**src/rtl/pipe_ctrl_pkg.sv**
```systemverilog
// pipe_ctrl_pkg
//   Shared types and constants for the pipeline sequencing / hazard controller:
//   FSM state encoding, forwarding-select encoding, scoreboard entry layout and
//   the source-operand match helper used by the scoreboard.
package pipe_ctrl_pkg;

  localparam int XLEN  = 32;  // PC / redirect address width
  localparam int CNT_W = 32;  // stall performance counter width

  localparam logic [4:0] ZERO_REG = 5'd0;

  typedef enum logic [1:0] {
    PCTL_RUN      = 2'b00,
    PCTL_MEM_WAIT = 2'b01,
    PCTL_TRAP     = 2'b10
  } pctl_state_e;

  // EX operand source. "MEM" means the producer sits in EX now and will be
  // in MEM when the consumer reaches EX.
  typedef logic [1:0] fwd_sel_t;
  localparam fwd_sel_t FWD_REG = 2'b00;
  localparam fwd_sel_t FWD_MEM = 2'b01;
  localparam fwd_sel_t FWD_WB  = 2'b10;

  typedef struct packed {
    logic       valid;
    logic [4:0] rd;
    logic       is_load;
  } sb_entry_t;

  // A source operand depends on an in-flight entry when it is actually read,
  // is not x0, and names the entry's destination.
  function automatic logic src_hit(input logic en, input logic [4:0] rs,
                                   input sb_entry_t e);
    return en && (rs != ZERO_REG) && e.valid && (e.rd == rs);
  endfunction

endpackage

```
**src/rtl/pipe_ctrl_if.sv**
```systemverilog
// pipe_ctrl_if
//   Bundle between the core datapath and pipe_ctrl.
//   master : core side, drives ID decode info, EX jump, MEM busy, trap ack.
//   slave  : pipe_ctrl, drives stall/bubble/flush/redirect/forward/trap,
//            the stall counter, and debug visibility of FSM state and the
//            in-flight scoreboard ({EX, MEM, WB} in dbg_sb[2:0]).
//   There is no valid/ready handshake: id_valid_i simply qualifies the ID
//   fields in the cycle it is high, and every control output applies to the
//   same cycle (except fwd_*, which apply to the instruction now in EX).
interface pipe_ctrl_if;
  import pipe_ctrl_pkg::*;

  logic             id_valid_i;
  logic             id_illegal_i;
  logic             id_rs1en_i;
  logic             id_rs2en_i;
  logic [4:0]       id_rs1_addr_i;
  logic [4:0]       id_rs2_addr_i;
  logic             id_rd_wen_i;
  logic [4:0]       id_rd_addr_i;
  logic             id_is_load_i;
  logic             ex_jump_i;
  logic [XLEN-1:0]  ex_jump_addr_i;
  logic             dmem_busy_i;
  logic             trap_ack_i;

  logic             stall_if_o;
  logic             stall_id_o;
  logic             freeze_o;
  logic             bubble_ex_o;
  logic             flush_id_o;
  logic             pc_redirect_o;
  logic [XLEN-1:0]  pc_redirect_addr_o;
  fwd_sel_t         fwd_rs1_o;
  fwd_sel_t         fwd_rs2_o;
  logic             trap_o;
  logic [CNT_W-1:0] stall_cnt_o;
  pctl_state_e      dbg_state;
  sb_entry_t [2:0]  dbg_sb;

  modport master (
    output id_valid_i, id_illegal_i, id_rs1en_i, id_rs2en_i, id_rs1_addr_i,
           id_rs2_addr_i, id_rd_wen_i, id_rd_addr_i, id_is_load_i, ex_jump_i,
           ex_jump_addr_i, dmem_busy_i, trap_ack_i,
    input  stall_if_o, stall_id_o, freeze_o, bubble_ex_o, flush_id_o,
           pc_redirect_o, pc_redirect_addr_o, fwd_rs1_o, fwd_rs2_o, trap_o,
           stall_cnt_o, dbg_state, dbg_sb
  );

  modport slave (
    input  id_valid_i, id_illegal_i, id_rs1en_i, id_rs2en_i, id_rs1_addr_i,
           id_rs2_addr_i, id_rd_wen_i, id_rd_addr_i, id_is_load_i, ex_jump_i,
           ex_jump_addr_i, dmem_busy_i, trap_ack_i,
    output stall_if_o, stall_id_o, freeze_o, bubble_ex_o, flush_id_o,
           pc_redirect_o, pc_redirect_addr_o, fwd_rs1_o, fwd_rs2_o, trap_o,
           stall_cnt_o, dbg_state, dbg_sb
  );
endinterface

```
**src/rtl/pipe_ctrl_hazard_scoreboard.sv**
```systemverilog
// hazard_scoreboard
//   Three-entry in-flight destination shift register (EX, MEM, WB) with
//   source-match, load-use detection and registered forwarding selects.
//   Ports: clk/rst_n; shift_en advances the pipeline (low = frozen);
//   bubble kills the ID instruction's insertion; id_* decode info;
//   load_use (comb), fwd_rs1/fwd_rs2 (registered), sb = {EX, MEM, WB}.
module hazard_scoreboard
  import pipe_ctrl_pkg::*;
(
  input  logic            clk,
  input  logic            rst_n,
  input  logic            shift_en,
  input  logic            bubble,
  input  logic            id_valid,
  input  logic            rs1en,
  input  logic [4:0]      rs1_addr,
  input  logic            rs2en,
  input  logic [4:0]      rs2_addr,
  input  logic            rd_wen,
  input  logic [4:0]      rd_addr,
  input  logic            is_load,
  output logic            load_use,
  output fwd_sel_t        fwd_rs1,
  output fwd_sel_t        fwd_rs2,
  output sb_entry_t [2:0] sb
);

  sb_entry_t ex_q, mem_q, wb_q;
  sb_entry_t ins;
  fwd_sel_t  fwd_rs1_nxt, fwd_rs2_nxt;

  // Youngest producer wins. WB needs no forwarding: the regfile is
  // write-first, so a WB-only match reads the register file directly.
  function automatic fwd_sel_t fwd_for(input logic en, input logic [4:0] rs,
                                       input sb_entry_t ex, input sb_entry_t mem);
    if (src_hit(en, rs, ex))       return FWD_MEM;
    else if (src_hit(en, rs, mem)) return FWD_WB;
    else                           return FWD_REG;
  endfunction

  assign load_use = id_valid && ex_q.is_load &&
                    (src_hit(rs1en, rs1_addr, ex_q) || src_hit(rs2en, rs2_addr, ex_q));

  assign fwd_rs1_nxt = fwd_for(rs1en, rs1_addr, ex_q, mem_q);
  assign fwd_rs2_nxt = fwd_for(rs2en, rs2_addr, ex_q, mem_q);

  always_comb begin
    ins         = '0;
    ins.valid   = id_valid && rd_wen && (rd_addr != ZERO_REG) && !bubble;
    ins.rd      = rd_addr;
    ins.is_load = is_load;
  end

  always_ff @(posedge clk or negedge rst_n) begin
    if (!rst_n) begin
      ex_q    <= '0;
      mem_q   <= '0;
      wb_q    <= '0;
      fwd_rs1 <= FWD_REG;
      fwd_rs2 <= FWD_REG;
    end else if (shift_en) begin
      wb_q  <= mem_q;
      mem_q <= ex_q;
      ex_q  <= ins;
      if (bubble || !id_valid) begin
        fwd_rs1 <= FWD_REG;
        fwd_rs2 <= FWD_REG;
      end else begin
        fwd_rs1 <= fwd_rs1_nxt;
        fwd_rs2 <= fwd_rs2_nxt;
      end
    end
  end

  assign sb = {ex_q, mem_q, wb_q};

endmodule

```
**src/rtl/pipe_ctrl.sv**
```systemverilog
// pipe_ctrl
//   Pipeline sequencing and hazard controller for the 5-stage core.
//   Ports: clk, rst_n (async, active-low), bus (pipe_ctrl_if.slave) carrying
//   ID decode info, EX jump, MEM busy, trap ack in; stall/freeze/bubble/
//   flush/redirect, forwarding selects, trap, stall counter and debug out.
//   Priority: dmem_busy_i > ex_jump_i > illegal > load-use.
module pipe_ctrl
  import pipe_ctrl_pkg::*;
(
  input  logic       clk,
  input  logic       rst_n,
  pipe_ctrl_if.slave bus
);

  pctl_state_e      state_q, state_nxt;
  logic             stall, freeze, bubble, flush, redirect, trap;
  logic             load_use;
  logic [CNT_W-1:0] cnt_q;

  hazard_scoreboard u_sb (
    .clk      (clk),
    .rst_n    (rst_n),
    .shift_en (!bus.freeze_o),
    .bubble   (bubble),
    .id_valid (bus.id_valid_i),
    .rs1en    (bus.id_rs1en_i),
    .rs1_addr (bus.id_rs1_addr_i),
    .rs2en    (bus.id_rs2en_i),
    .rs2_addr (bus.id_rs2_addr_i),
    .rd_wen   (bus.id_rd_wen_i),
    .rd_addr  (bus.id_rd_addr_i),
    .is_load  (bus.id_is_load_i),
    .load_use (load_use),
    .fwd_rs1  (bus.fwd_rs1_o),
    .fwd_rs2  (bus.fwd_rs2_o),
    .sb       (bus.dbg_sb)
  );

  always_ff @(posedge clk or negedge rst_n) begin
    if (!rst_n) state_q <= PCTL_RUN;
    else        state_q <= state_nxt;
  end

  // MEM_WAIT only records that the pipe is frozen; once busy drops the
  // controller behaves as RUN in that same cycle, so a pending load-use or
  // jump is handled without an extra dead cycle.
  always_comb begin
    state_nxt = state_q;
    stall     = 1'b0;
    freeze    = 1'b0;
    bubble    = 1'b0;
    flush     = 1'b0;
    redirect  = 1'b0;
    trap      = 1'b0;
    case (state_q)
      PCTL_RUN, PCTL_MEM_WAIT: begin
        if (bus.dmem_busy_i) begin
          stall     = 1'b1;
          freeze    = 1'b1;
          state_nxt = PCTL_MEM_WAIT;
        end else begin
          state_nxt = PCTL_RUN;
          if (bus.ex_jump_i) begin
            // Kills both IF-ID and the ID instruction; no trap, no stall.
            redirect = 1'b1;
            flush    = 1'b1;
            bubble   = 1'b1;
          end else if (bus.id_valid_i && bus.id_illegal_i) begin
            stall     = 1'b1;
            bubble    = 1'b1;
            state_nxt = PCTL_TRAP;
          end else if (load_use) begin
            stall  = 1'b1;
            bubble = 1'b1;
          end
        end
      end
      PCTL_TRAP: begin
        trap   = 1'b1;
        stall  = 1'b1;
        bubble = 1'b1;
        if (bus.dmem_busy_i) begin
          freeze = 1'b1;
        end else if (bus.trap_ack_i) begin
          flush     = 1'b1;
          state_nxt = PCTL_RUN;
        end
      end
      default: state_nxt = PCTL_RUN;
    endcase
  end

  // Combinational outputs are forced low while reset is asserted so the
  // core sees a quiet controller even with live inputs.
  assign bus.stall_if_o         = rst_n & stall;
  assign bus.stall_id_o         = rst_n & stall;
  assign bus.freeze_o           = rst_n & freeze;
  assign bus.bubble_ex_o        = rst_n & bubble;
  assign bus.flush_id_o         = rst_n & flush;
  assign bus.pc_redirect_o      = rst_n & redirect;
  assign bus.trap_o             = rst_n & trap;
  assign bus.pc_redirect_addr_o = bus.pc_redirect_o ? bus.ex_jump_addr_i : '0;
  assign bus.dbg_state          = state_q;

  always_ff @(posedge clk or negedge rst_n) begin
    if (!rst_n)                             cnt_q <= '0;
    else if (bus.stall_if_o && (cnt_q != '1)) cnt_q <= cnt_q + 1'b1;
  end

  assign bus.stall_cnt_o = cnt_q;

endmodule

```
**src/flat_wrapper.sv**
```systemverilog
// flat-port wrapper written by rule: the top's interface ports become plain ports
module pipe_ctrl_flat import pipe_ctrl_pkg::*;
  (clk, rst_n, bus_id_valid_i, bus_id_illegal_i, bus_id_rs1en_i, bus_id_rs2en_i, bus_id_rs1_addr_i, bus_id_rs2_addr_i, bus_id_rd_wen_i, bus_id_rd_addr_i, bus_id_is_load_i, bus_ex_jump_i, bus_ex_jump_addr_i, bus_dmem_busy_i, bus_trap_ack_i, bus_stall_if_o, bus_stall_id_o, bus_freeze_o, bus_bubble_ex_o, bus_flush_id_o, bus_pc_redirect_o, bus_pc_redirect_addr_o, bus_fwd_rs1_o, bus_fwd_rs2_o, bus_trap_o, bus_stall_cnt_o, bus_dbg_state, bus_dbg_sb);
  pipe_ctrl_if bus_i ();
  input  logic clk;
  input  logic rst_n;
  input wire logic [$bits(bus_i.id_valid_i)-1:0] bus_id_valid_i;
  input wire logic [$bits(bus_i.id_illegal_i)-1:0] bus_id_illegal_i;
  input wire logic [$bits(bus_i.id_rs1en_i)-1:0] bus_id_rs1en_i;
  input wire logic [$bits(bus_i.id_rs2en_i)-1:0] bus_id_rs2en_i;
  input wire logic [$bits(bus_i.id_rs1_addr_i)-1:0] bus_id_rs1_addr_i;
  input wire logic [$bits(bus_i.id_rs2_addr_i)-1:0] bus_id_rs2_addr_i;
  input wire logic [$bits(bus_i.id_rd_wen_i)-1:0] bus_id_rd_wen_i;
  input wire logic [$bits(bus_i.id_rd_addr_i)-1:0] bus_id_rd_addr_i;
  input wire logic [$bits(bus_i.id_is_load_i)-1:0] bus_id_is_load_i;
  input wire logic [$bits(bus_i.ex_jump_i)-1:0] bus_ex_jump_i;
  input wire logic [$bits(bus_i.ex_jump_addr_i)-1:0] bus_ex_jump_addr_i;
  input wire logic [$bits(bus_i.dmem_busy_i)-1:0] bus_dmem_busy_i;
  input wire logic [$bits(bus_i.trap_ack_i)-1:0] bus_trap_ack_i;
  output wire logic [$bits(bus_i.stall_if_o)-1:0] bus_stall_if_o;
  output wire logic [$bits(bus_i.stall_id_o)-1:0] bus_stall_id_o;
  output wire logic [$bits(bus_i.freeze_o)-1:0] bus_freeze_o;
  output wire logic [$bits(bus_i.bubble_ex_o)-1:0] bus_bubble_ex_o;
  output wire logic [$bits(bus_i.flush_id_o)-1:0] bus_flush_id_o;
  output wire logic [$bits(bus_i.pc_redirect_o)-1:0] bus_pc_redirect_o;
  output wire logic [$bits(bus_i.pc_redirect_addr_o)-1:0] bus_pc_redirect_addr_o;
  output wire logic [$bits(bus_i.fwd_rs1_o)-1:0] bus_fwd_rs1_o;
  output wire logic [$bits(bus_i.fwd_rs2_o)-1:0] bus_fwd_rs2_o;
  output wire logic [$bits(bus_i.trap_o)-1:0] bus_trap_o;
  output wire logic [$bits(bus_i.stall_cnt_o)-1:0] bus_stall_cnt_o;
  output wire logic [$bits(bus_i.dbg_state)-1:0] bus_dbg_state;
  output wire logic [$bits(bus_i.dbg_sb)-1:0] bus_dbg_sb;
  assign bus_i.id_valid_i = bus_id_valid_i;
  assign bus_i.id_illegal_i = bus_id_illegal_i;
  assign bus_i.id_rs1en_i = bus_id_rs1en_i;
  assign bus_i.id_rs2en_i = bus_id_rs2en_i;
  assign bus_i.id_rs1_addr_i = bus_id_rs1_addr_i;
  assign bus_i.id_rs2_addr_i = bus_id_rs2_addr_i;
  assign bus_i.id_rd_wen_i = bus_id_rd_wen_i;
  assign bus_i.id_rd_addr_i = bus_id_rd_addr_i;
  assign bus_i.id_is_load_i = bus_id_is_load_i;
  assign bus_i.ex_jump_i = bus_ex_jump_i;
  assign bus_i.ex_jump_addr_i = bus_ex_jump_addr_i;
  assign bus_i.dmem_busy_i = bus_dmem_busy_i;
  assign bus_i.trap_ack_i = bus_trap_ack_i;
  assign bus_stall_if_o = bus_i.stall_if_o;
  assign bus_stall_id_o = bus_i.stall_id_o;
  assign bus_freeze_o = bus_i.freeze_o;
  assign bus_bubble_ex_o = bus_i.bubble_ex_o;
  assign bus_flush_id_o = bus_i.flush_id_o;
  assign bus_pc_redirect_o = bus_i.pc_redirect_o;
  assign bus_pc_redirect_addr_o = bus_i.pc_redirect_addr_o;
  assign bus_fwd_rs1_o = bus_i.fwd_rs1_o;
  assign bus_fwd_rs2_o = bus_i.fwd_rs2_o;
  assign bus_trap_o = bus_i.trap_o;
  assign bus_stall_cnt_o = bus_i.stall_cnt_o;
  assign bus_dbg_state = bus_i.dbg_state;
  assign bus_dbg_sb = bus_i.dbg_sb;
  pipe_ctrl u_core (.clk(clk), .rst_n(rst_n), .bus(bus_i));
endmodule
```
**config.mk**
```make
export PLATFORM = ihp-sg13g2
export DESIGN_NAME = pipe_ctrl_flat
export DESIGN_NICKNAME = d
export VERILOG_FILES = /design/src/rtl/pipe_ctrl_pkg.sv /design/src/rtl/pipe_ctrl_if.sv /design/src/rtl/pipe_ctrl_hazard_scoreboard.sv /design/src/rtl/pipe_ctrl.sv /design/src/flat_wrapper.sv
export SDC_FILE = /design/constraint.sdc
export NUM_CORES = 1
export LEC_CHECK = 0
export BUFFER_PORTS_ARGS = -buffer_cell sg13g2_buf_1
export CAP_MARGIN = 20
export CORE_MARGIN = 25
export CORE_UTILIZATION = 40
export DETAILED_ROUTE_END_ITERATION = 10
export PLACE_DENSITY_LB_ADDON = 0.3
export SLEW_MARGIN = 20
export SYNTH_ARGS = -nofsm -noshare
export SYNTH_HDL_FRONTEND = slang
export SYNTH_SLANG_ARGS = --single-unit
```
**constraint.sdc**
```tcl
create_clock -name clk -period 3.9 [get_ports clk]
set_input_delay 0.585 -clock clk [delete_from_list [all_inputs] [get_ports clk]]
set_output_delay 0.585 -clock clk [all_outputs]
set_load 0.01 [all_outputs]
```
After elaboration in Yosys (flattened, before gate mapping) --
Cells that the tools add are included.
Operators by class: bitwise logic cells 6, multiplexer cells 30, equal/unequal tests 9, add/subtract/negate cells 1, reductions and logical operators 28
Operator list (number):
- $add A32 B1 Y32 const B | 1
- $mux W32 | 1
- $ne A32 B32 Y1 const B | 1
- $mux W2 | 11
- $eq A5 B5 Y1 | 4
- $logic_and A1 B1 Y1 | 17
- $reduce_bool A5 Y1 | 3
- $mux W1 | 14
- $and A1 B1 Y1 | 6
- $pmux W1 S2 | 3
- $ne A2 B2 Y1 const B | 2
- $pmux W2 S2 | 1
- $reduce_or A3 Y1 | 1
- $eq A2 B1 Y1 const B | 1
- $eq A2 B2 Y1 const B | 1
- $logic_not A1 Y1 | 2
- $logic_not A2 Y1 | 1
- $logic_or A1 B1 Y1 | 2
- $reduce_and A2 Y1 | 1
- $reduce_or A2 Y1 | 1
Word-level totals: input port bits 58, flip-flop bits (word level) 59, output and inout port bits 98, word-level logic and storage cells 87

Longest topological paths before layout --
Gate-level depths: netlist of the first run.
depth after elaboration 13, depth in mapped cells 8

Cells and area by module --
From an unflattened synthesis of the first run, not the netlist that was laid out.
Second synthesis, totals: cells, all modules 324, area, all modules 5780.7 um2
By module, submodules not included:
- pipe_ctrl | sequential area each 1665.6 um2, cells each 224, area each 3556.2 um2, instances 1
- hazard_scoreboard | sequential area each 1224.7 um2, cells each 100, area each 2224.5 um2, instances 1

Least setup slack after synthesis of the first run --
No wires, ideal clock.
kind input port to output port, from in bus_id_rs1_addr_i[2], to out bus_stall_if_o, data arrival time 1380 ps, path slack 1935 ps, buffers on the path 1, stages 6, cell sequence nor4_1 > a221oi_1 > a22oi_1 > nand3b_1 > nand2_1 > buf_1
On the way: longest elaborated chain between the ends 12
Ends and longest elaborated chain:
- start: declaration | line flat_wrapper.sv:11 | input wire logic [$bits(bus_i.id_rs1_addr_i)-1:0] bus_id_rs1_addr_i;
- $reduce_bool A5 Y1 | line pipe_ctrl_pkg.sv:35 | return en && (rs != ZERO_REG) && e.valid && (e.rd == rs);
- $logic_and A1 B1 Y1 (2 in a row) | line pipe_ctrl_pkg.sv:35
- $logic_and A1 B1 Y1 (*) | line pipe_ctrl_pkg.sv:35
- $logic_or A1 B1 Y1 (*) | line pipe_ctrl_hazard_scoreboard.sv:42 | (src_hit(rs1en, rs1_addr, ex_q) || src_hit(rs2en, rs2_addr, ex_q));
- $logic_and A1 B1 Y1 (*) | line pipe_ctrl_hazard_scoreboard.sv:41 | assign load_use = id_valid && ex_q.is_load &&
- $mux W1 (*) | line pipe_ctrl.sv:72 | end else if (load_use) begin
- $mux W1 (*) | line pipe_ctrl.sv:68 | end else if (bus.id_valid_i && bus.id_illegal_i) begin
- $mux W1 (*) | line pipe_ctrl.sv:63 | if (bus.ex_jump_i) begin
- $mux W1 (*) | line pipe_ctrl.sv:57 | if (bus.dmem_busy_i) begin
- $pmux W1 S2 (*) | line pipe_ctrl.sv:55 | case (state_q)
- $and A1 B1 Y1 (*)
- end: declaration | line flat_wrapper.sv:20 | output wire logic [$bits(bus_i.stall_if_o)-1:0] bus_stall_if_o;
Mark *: on every way between the ends. The rest lies on a longest branch, timed or not.

Final worst setup path of the first run --
from in bus_dmem_busy_i, to out bus_pc_redirect_addr_o[7]
On the way: longest elaborated chain between the ends 4
Ends and longest elaborated chain:
- start: declaration | line flat_wrapper.sv:18 | input wire logic [$bits(bus_i.dmem_busy_i)-1:0] bus_dmem_busy_i;
- $mux W1 | line pipe_ctrl.sv:57
- $mux W1 | line pipe_ctrl.sv:55
- $and A1 B1 Y1 | line pipe_ctrl.sv:100 | assign bus.pc_redirect_o = rst_n & redirect;
- $mux W32 | line pipe_ctrl.sv:102 | assign bus.pc_redirect_addr_o = bus.pc_redirect_o ? bus.ex_jump_addr_i : '0;
- end: declaration | line flat_wrapper.sv:26 | output wire logic [$bits(bus_i.pc_redirect_addr_o)-1:0] bus_pc_redirect_addr_o;
Every way passes these cells.

==> metrics.md, run 1 <==
| Metric | Value |
|---|---|
| Placed wire-length estimate after detailed placement | 12300 um |
| Total Wirelength | 14700 um |
| # nets final | 556 |
| # DRC | 0 |
| Avg Inst Size Synth | 18.3 um2 |
| Metal3 wire length | 6440 um |
| TritonCTS clock tree | built |
| Die extent in x | 170 um |
| Count of distinct cell types in the synthesized netlist | 31 |
| Power consumption | 1.55 mW |
| Leakage power of the design | 452 nW |
| Required time of the critical path | 3.31 ns |
| Routed vias/inst | 5.67 |
| Initial DRT Pass Iterations | 4 |
| Data arrival at the endpoint of the critical path | 1.76 ns |
| Pins over their fanout limit | 1 |
| Global-route total usage across every layer | 0.0681 |
| Wire length of the first global-routing pass | 21500 um |
| Final worst-path cycle share | 0.601 |
| Setup skew after layout | 0.00435 ns |
| Drt first-iter violations | 191 |
| Largest net degree at the start of global routing | 17 |
| CTS clk-pin slew, worst paths | 0.03 ns |
| GRT busiest layer | Metal2 |
| Initial Util | 0.411 |
| Setup-violating endpoint count in the final report | 0 |
| GR Util Metal2 | 0.176 |
| Peak ir drop on the vdd network | 5.10 mV |
| Worst rel slew slack | 0.843 |
| Setup repair after global routing missed its margin | false |
| Routed length per instance | 29.4 um |
| Number of hold-repair buffers added at the cts stage | 0 |
| Hold Crit Class | reg2reg |
| Flop-to-flop setup slack | 1.95 ns |
| Via total after detailed routing | 2842 |
| Num tapcells | 0 |
| Ratio of cells with drive above 1 in the final layout | 0.0439 |
| DRT Metal2 WL | 8170 um |
| Count of boundary I/O pins | 156 |
| Worst slew pin tran | 0.395 ns |
| Synth Cell Area | 5730 um2 |
| Share of synthesized area occupied by flip-flops and latches | 0.505 |
| Clk root buf | sg13g2_buf_4 |
| Post-Syn Instances | 313 |
| WS Path Type | in2out |
| Antenna-violating nets left | 0 |
| Fraction of Metal3 tracks used by global routing | 0.104 |
| Number of storage elements in the synthesis netlist | 59 |
| Standard cell core area | 13900 um2 |
| Maximum clock path buffer count | 2 |
| Crit path cell chain | buf_1, nor2_1, and3_1, buf_1, buf_1, buf_1, and2_1, buf_1 |
| Primary FF master, synth | sg13g2_dfrbpq_1 |
| Worst Setup End Kind | output port |
| GR Layer Usage Metal4 | 0 |
| Via count of the first global-routing pass | 2912 |
| RD Place Congestion | 0.598 |
| Maximum fanout along the worst path | 8 |
| CP dominant cell by count | sg13g2_buf_1 |
| Clock latency at the later pin of the worst-skew pair | 0.33 ns |
| Y dimension of the die | 170 um |
| Total gr overflow | 0 |
| Final-layout setup total negative slack | 0 ns |
| Number of max-capacitance violations reported | 0 |
| Status | complete, but fails checks |
| Cell row count | 31 |
| Largest stage delay on the critical path | 0.23 ns |
| Area growth from synthesis to layout | 27.4% |
| Final count of hold timing violations | 0 |
| Count of synthesis-stage warnings from yosys | 1 |
| Post-CTS setup buffer count | 0 |
| Clock tree sinks | 59 |
| Post-synthesis net count | 371 |
| Power density normalized to cell area | 212 nW/um2 |
| Cell with the biggest individual delay on the critical path | sg13g2_and3_1 |
| Level count of the clock H-tree | 4 |
| Port Buffers | 155 |
| Crit path time final | 2.34 ns |
| DR WL Metal4 | 110 um |
| Violated checks | max-fanout violations |
| Die outline area | 28800 um2 |
| Final antenna diode count | 0 |
| Antenna violations before repair | 0 |
| Max Clk Rate | 427 MHz |
| Number of CTS-inserted buffers | 17 |
| Number of resized instances in the post-cts repair step | 0 |
| Startpoint type of the worst setup path | input port |
| Final Max Tran Viols | 0 |
[cell usage after synthesis (2+ instances only)]
| master | instances | area, um2 |
|---|---|---|
| sg13g2_inv_1 | 7 | 38.1 |
| sg13g2_nor4_1 | 6 | 65.3 |
| sg13g2_nand2_1 | 32 | 232 |
| sg13g2_nor2_1 | 4 | 29.0 |
| sg13g2_a21oi_1 | 5 | 45.4 |
| sg13g2_a221oi_1 | 4 | 58.1 |
| sg13g2_a21o_1 | 2 | 25.4 |
| sg13g2_mux2_1 | 19 | 345 |
| sg13g2_nand3_1 | 19 | 172 |
| sg13g2_o21ai_1 | 11 | 99.8 |
| sg13g2_xnor2_1 | 30 | 435 |
| sg13g2_and3_1 | 7 | 88.9 |
| sg13g2_dfrbpq_1 | 59 | 2890 |
| sg13g2_nand2b_1 | 5 | 45.4 |
| sg13g2_a22oi_1 | 2 | 21.7 |
| sg13g2_and4_1 | 3 | 43.5 |
| sg13g2_xor2_1 | 16 | 232 |
| sg13g2_and2_1 | 38 | 345 |
| sg13g2_buf_1 | 8 | 58.1 |
| sg13g2_nor3_2 | 2 | 32.7 |
| sg13g2_nand3b_1 | 2 | 25.4 |
| sg13g2_or2_1 | 3 | 27.2 |
| sg13g2_nand4_1 | 17 | 185 |
| sg13g2_nor3_1 | 2 | 18.1 |
| sg13g2_nor4_2 | 2 | 43.5 |
| sg13g2_nor2b_1 | 2 | 18.1 |
| sg13g2_buf_4 | 2 | 29.0 |
[through the flow]
step	setup WS, ns	hold WS, ns	cells	util	area (um2)
detailed placement	1.46	0.278	479	0.493	6880
CTS	1.55	0.286	501	0.523	7300
floorplan	1.93	0.287	313	-	5730
global route	1.43	0.294	501	0.523	7300
finish	1.56	0.285	501	0.523	7300
global placement	1.51	0.272	479	0.493	6880
[cell usage in the layout, fill, tap and decap left out]
| master | Yosys | layout |
|---|---|---|
| sg13g2_nand2b_1 | 5 | 5 |
| sg13g2_nor4_1 | 6 | 6 |
| sg13g2_mux2_1 | 19 | 19 |
| sg13g2_a21o_1 | 2 | 2 |
| sg13g2_buf_4 | 2 | 1 |
| sg13g2_nand4_1 | 17 | 17 |
| sg13g2_buf_8 | 0 | 16 |
| sg13g2_nor3_2 | 2 | 2 |
| sg13g2_nand3b_1 | 2 | 2 |
| sg13g2_nor2_1 | 4 | 4 |
| sg13g2_and3_1 | 7 | 7 |
| sg13g2_o21ai_1 | 11 | 11 |
| sg13g2_inv_1 | 7 | 12 |
| sg13g2_a22oi_1 | 2 | 2 |
| sg13g2_and4_1 | 3 | 3 |
| sg13g2_xnor2_1 | 30 | 30 |
| sg13g2_buf_1 | 8 | 178 |
| sg13g2_and2_1 | 38 | 38 |
| sg13g2_xor2_1 | 16 | 16 |
| sg13g2_inv_2 | 1 | 1 |
| sg13g2_nor3_1 | 2 | 2 |
| sg13g2_or2_1 | 3 | 3 |
| sg13g2_nand2_1 | 32 | 32 |
| sg13g2_nor4_2 | 2 | 2 |
| sg13g2_or4_1 | 1 | 1 |
| sg13g2_dfrbpq_1 | 59 | 59 |
| sg13g2_a221oi_1 | 4 | 4 |
| sg13g2_a21oi_1 | 5 | 5 |
| sg13g2_nor2b_1 | 2 | 2 |
| sg13g2_nand3_1 | 19 | 19 |
[area by class of cell]
| class | count | area, um2 |
|---|---|---|
| Sequential cell | 59 | 2890 |
| Multi-Input combinational cell | 234 | 2650 |
| Clock inverter | 5 | 27.2 |
| Timing Repair Buffer | 178 | 1290 |
| Fill cell | 804 | 6650 |
| Inverter | 8 | 45.4 |
| Clock buffer | 17 | 392 |
[sequential cells by signal, indices dropped and copies added (netlist names)]
register,flops
u_core.u_sb.fwd_rs2,2
u_core.u_sb.fwd_rs1,2
u_core.bus.stall_cnt_o,32
u_core.bus.dbg_state,2
u_core.u_sb.sb,21
[worst paths after layout]
check	depth (start not counted)	endpoint	from
min in group asynchronous	1	u_core.bus.dbg_state[0]$_DFFE_PN0P_	rst_n
max in group asynchronous	5	u_core.u_sb.fwd_rs1[1]$_DFFE_PN0N_	rst_n
worst max register to register	8	u_core.bus.stall_cnt_o[3]$_DFFE_PN0P_	u_core.u_sb.sb[15]$_DFFE_PN0N_
worst min register to register	2	u_core.u_sb.fwd_rs1[1]$_DFFE_PN0N_	u_core.u_sb.fwd_rs1[1]$_DFFE_PN0N_
worst min-delay path	2	u_core.u_sb.fwd_rs1[1]$_DFFE_PN0N_	u_core.u_sb.fwd_rs1[1]$_DFFE_PN0N_
worst max-delay path	8	bus_pc_redirect_addr_o[7]	bus_dmem_busy_i
[worst max-delay path, delay by kind of cell]
| kind | cells | cell delay [ns] |
|---|---|---|
| simple gates | 3 | 0.52 |
| buf+inv | 5 | 0.65 |
[per-layer routing]
layer | share of wire | vias to the layer above
Metal5 | 0 | -
Metal4 | 0.0075 | 0
Metal3 | 0.44 | 31
Metal2 | 0.55 | 1308
Metal1 | - | 1503
[logic make-up (layout without fill, tap and decap cells)]
family                    count (synthesis)  after routing  synth area share
AOI/OAI and AO/OA                        24             24            0.0437
xor gates and xnor gates                 46             46             0.117
buffers and inverters                    20            208            0.0326
DFF                                      59             59             0.505
muxes                                    19             19            0.0602
and+or+nand+nor                         145            145             0.242
[report_power, final]
| group | switching (mW) | internal, mW | total (mW) |
|---|---|---|---|
| combinational | 0.0779 | 0.0680 | 0.146 |
| clock | 0.179 | 0.312 | 0.492 |
| sequential | 0.0386 | 0.874 | 0.913 |
(Power assumes the default switching activity.)
==> run 2, diff against run 1 <==
clock period = 2.4 ns   (was 3.9 ns; I/O delays follow)
==> run 2 against run 1 <==
Compared with the run above: the flow still finishes with violations (max-fanout violations); critical path type is now reg2out; sequential cell count did not move; wire length fell by 3.5%; utilization rose by 0.10 points; worst setup slack got worse by 1.1 ns; combinational power rose by 62%; clock skew rose by 0.0036 ns; hold slack got worse by 0.098 ns; first-iteration DRC count fell by 21%; count of clock-buffer cells in the layout did not move.
==> metrics.md, run 2 (synthesized netlist as in run 1, its figures left out) <==
| Metric | Value |
|---|---|
| Ratio of cells with drive above 1 in the final layout | 0.0437 (-0.000175) |
| Final count of hold timing violations | 0 (unchanged) |
| Setup repair after global routing missed its margin | false |
| Die extent in x | 170 um (unchanged) |
| Routed vias/inst | 5.63 (-0.71%) |
| Hold Crit Depth | 3 (+1) |
| DR WL Metal4 | 194 um (+76%) |
| Crit path time final | 1.91 ns |
| Instance area after placement | 6890 um2 (+0.21%) |
| Number of resized instances in the post-cts repair step | 0 (unchanged) |
| Level count of the clock H-tree | 4 (unchanged) |
| Die outline area | 28800 um2 (unchanged) |
| Num tapcells | 0 (unchanged) |
| Peak ir drop on the vdd network | 5.13 mV (+0.47%) |
| Antenna-violating nets left | 0 (unchanged) |
| # nets final | 558 (+0.36%) |
| Total Wirelength | 14200 um (-3.5%) |
| Initial DRT Pass Iterations | 4 (unchanged) |
| Standard cell core area | 13900 um2 (unchanged) |
| Via count of the first global-routing pass | 2885 (-0.93%) |
| WS Path Type | reg2out |
| Power density normalized to cell area | 343 nW/um2 (+62%) |
| Post-Layout Cell Count | 503 (+0.40%) |
| CTS clk-pin slew, worst paths | 0.03 ns (about the same) |
| Worst rel slew slack | 0.857 (+0.0147) |
| Setup-violating endpoint count in the final report | 0 (unchanged) |
| Leading cell type in the layout, fill and taps excluded | sg13g2_buf_1 |
| Placed wire-length estimate after detailed placement | 11900 um (-2.9%) |
| Wire length of the first global-routing pass | 21100 um (-1.7%) |
| Leakage power of the design | 455 nW (+0.49%) |
| Cell row count | 31 (unchanged) |
| Most used cells in the layout excluding fill and tap cells | 180 x sg13g2_buf_1, 59 x sg13g2_dfrbpq_1, 38 x sg13g2_and2_1, 32 x sg13g2_nand2_1, 30 x sg13g2_xnor2_1 |
| Area growth from synthesis to layout | 27.7% |
| Metal3 wire length | 6130 um (-4.8%) |
| Global-route total usage across every layer | 0.0668 (-0.00138) |
| Worst-case reg-to-reg path depth | 8 (unchanged) |
| Post-CTS setup buffer count | 0 (unchanged) |
| Final standard cell area without fillers | 7310 um2 (+0.20%) |
| Number of max-capacitance violations reported | 0 (unchanged) |
| Maximum clock path buffer count | 2 (unchanged) |
| Required time of the critical path | 2.04 ns (-1.27 ns) |
| Clock latency at the later pin of the worst-skew pair | 0.33 ns (about the same) |
| Worst slew pin tran | 0.358 ns (-0.0367 ns) |
| Worst Setup End Kind | output port |
| Largest net degree at the start of global routing | 17 (unchanged) |
| Total gr overflow | 0 (unchanged) |
| Number of placed instances, taps included | 481 (+0.42%) |
| Startpoint type of the worst setup path | flop |
| TritonCTS clock tree | built |
| Number of hold-repair buffers added at the cts stage | 0 (unchanged) |
| Hold Crit Class | in2reg |
| Port Buffers | 155 (unchanged) |
| Final worst-path cycle share | 0.796 |
| # DRC | 0 (unchanged) |
| Drt first-iter violations | 150 (-21%) |
| Count of boundary I/O pins | 156 (unchanged) |
| Final Max Tran Viols | 0 (unchanged) |
| Fillers | 778 (-3.2%) |
| DRT Metal2 WL | 7870 um (-3.6%) |
| Clk root buf | sg13g2_buf_4 |
| Via total after detailed routing | 2833 (-0.32%) |
| Initial Util | 0.411 (unchanged) |
| RD Place Congestion | 0.584 (-2.3%) |
| Number of CTS-inserted buffers | 17 (unchanged) |
| Max Clk Rate | 524 MHz |
| Clock tree sinks | 59 (unchanged) |
| Final antenna diode count | 0 (unchanged) |
| Violated checks | max-fanout violations |
| Y dimension of the die | 170 um (unchanged) |
| Final-layout setup total negative slack | 0 ns (unchanged) |
| Pins over their fanout limit | 1 (unchanged) |
| Routed length per instance | 28.2 um (-3.9%) |
| Antenna violations before repair | 0 (unchanged) |
| Max reg flops | 32 (unchanged) |
| Data arrival at the endpoint of the critical path | 1.55 ns (-0.21 ns) |
| Setup skew after layout | 0.00791 ns (+0.00356 ns) |
| Maximum fanout along the worst path | 6 (-2) |
| Status | complete, but fails checks |
## run 2: changes by cell type in the layout (fill, tap and decap cells not counted)
| cell | before | now |
|---|---|---|
| sg13g2_buf_1 | 178 | 180 |
## run 2: path summary, 6_finish.rpt
path	from	endpoint	slack, ns
worst max-delay path	u_core.u_sb.sb[17]$_DFFE_PN0N_	bus_bubble_ex_o	0.49
worst min-delay path	bus_id_is_load_i	u_core.u_sb.sb[14]$_DFFE_PN0N_	0.19
worst max register to register	u_core.bus.dbg_state[1]$_DFFE_PN0P_	u_core.bus.stall_cnt_o[3]$_DFFE_PN0P_	0.62
worst min register to register	u_core.bus.stall_cnt_o[22]$_DFFE_PN0P_	u_core.bus.stall_cnt_o[22]$_DFFE_PN0P_	0.29
max in group asynchronous	rst_n	u_core.u_sb.sb[3]$_DFFE_PN0N_	1.24
min in group asynchronous	rst_n	u_core.bus.stall_cnt_o[8]$_DFFE_PN0P_	0.35
## run 2: cell type report
type / instances / area, um2 / area share
multi-input cells: 234 / 2650 / 0.362
clock buffers: 17 / 392 / 0.0536
flip-flops and latches: 59 / 2890 / 0.395
inverters: 8 / 45.4 / 0.00621
clock inverters: 5 / 27.2 / 0.00372
repair buffers: 180 / 1310 / 0.179
## run 2: worst max-delay path, cell delays in order, from the launching register on
cell	delay (ns)
sg13g2_dfrbpq_1	0.23
sg13g2_xor2_1	0.13
sg13g2_nor4_2	0.18
sg13g2_a22oi_1	0.21
sg13g2_nand2b_1	0.15
sg13g2_or2_1	0.13
sg13g2_a21oi_1	0.08
sg13g2_buf_1	0.12
## run 2: report_power, final
part,switching [mW],internal (mW)
clock network,0.285,0.507
registers,0.0599,1.42
logic,0.126,0.111
total,0.470,2.04
## run 2: routing by layer
layer,GRT usage,vias to the layer above,part of all wire
Metal3,0.102,31,0.43
Metal5,0,-,0
Metal1,-,1506,-
Metal2,0.172,1296,0.55
Metal4,0,0,0.014
## run 2: metrics by stage
stage	hold slack, ns	setup slack, ns	util	power, mW
after floorplan	0.287	0.885	-	1.60
after global routing	0.171	0.276	0.524	2.61
after detailed placement	0.277	0.380	0.494	1.73
final	0.187	0.490	0.524	2.51
after CTS	0.178	0.446	0.524	2.53
after global placement	0.270	0.448	0.494	1.73
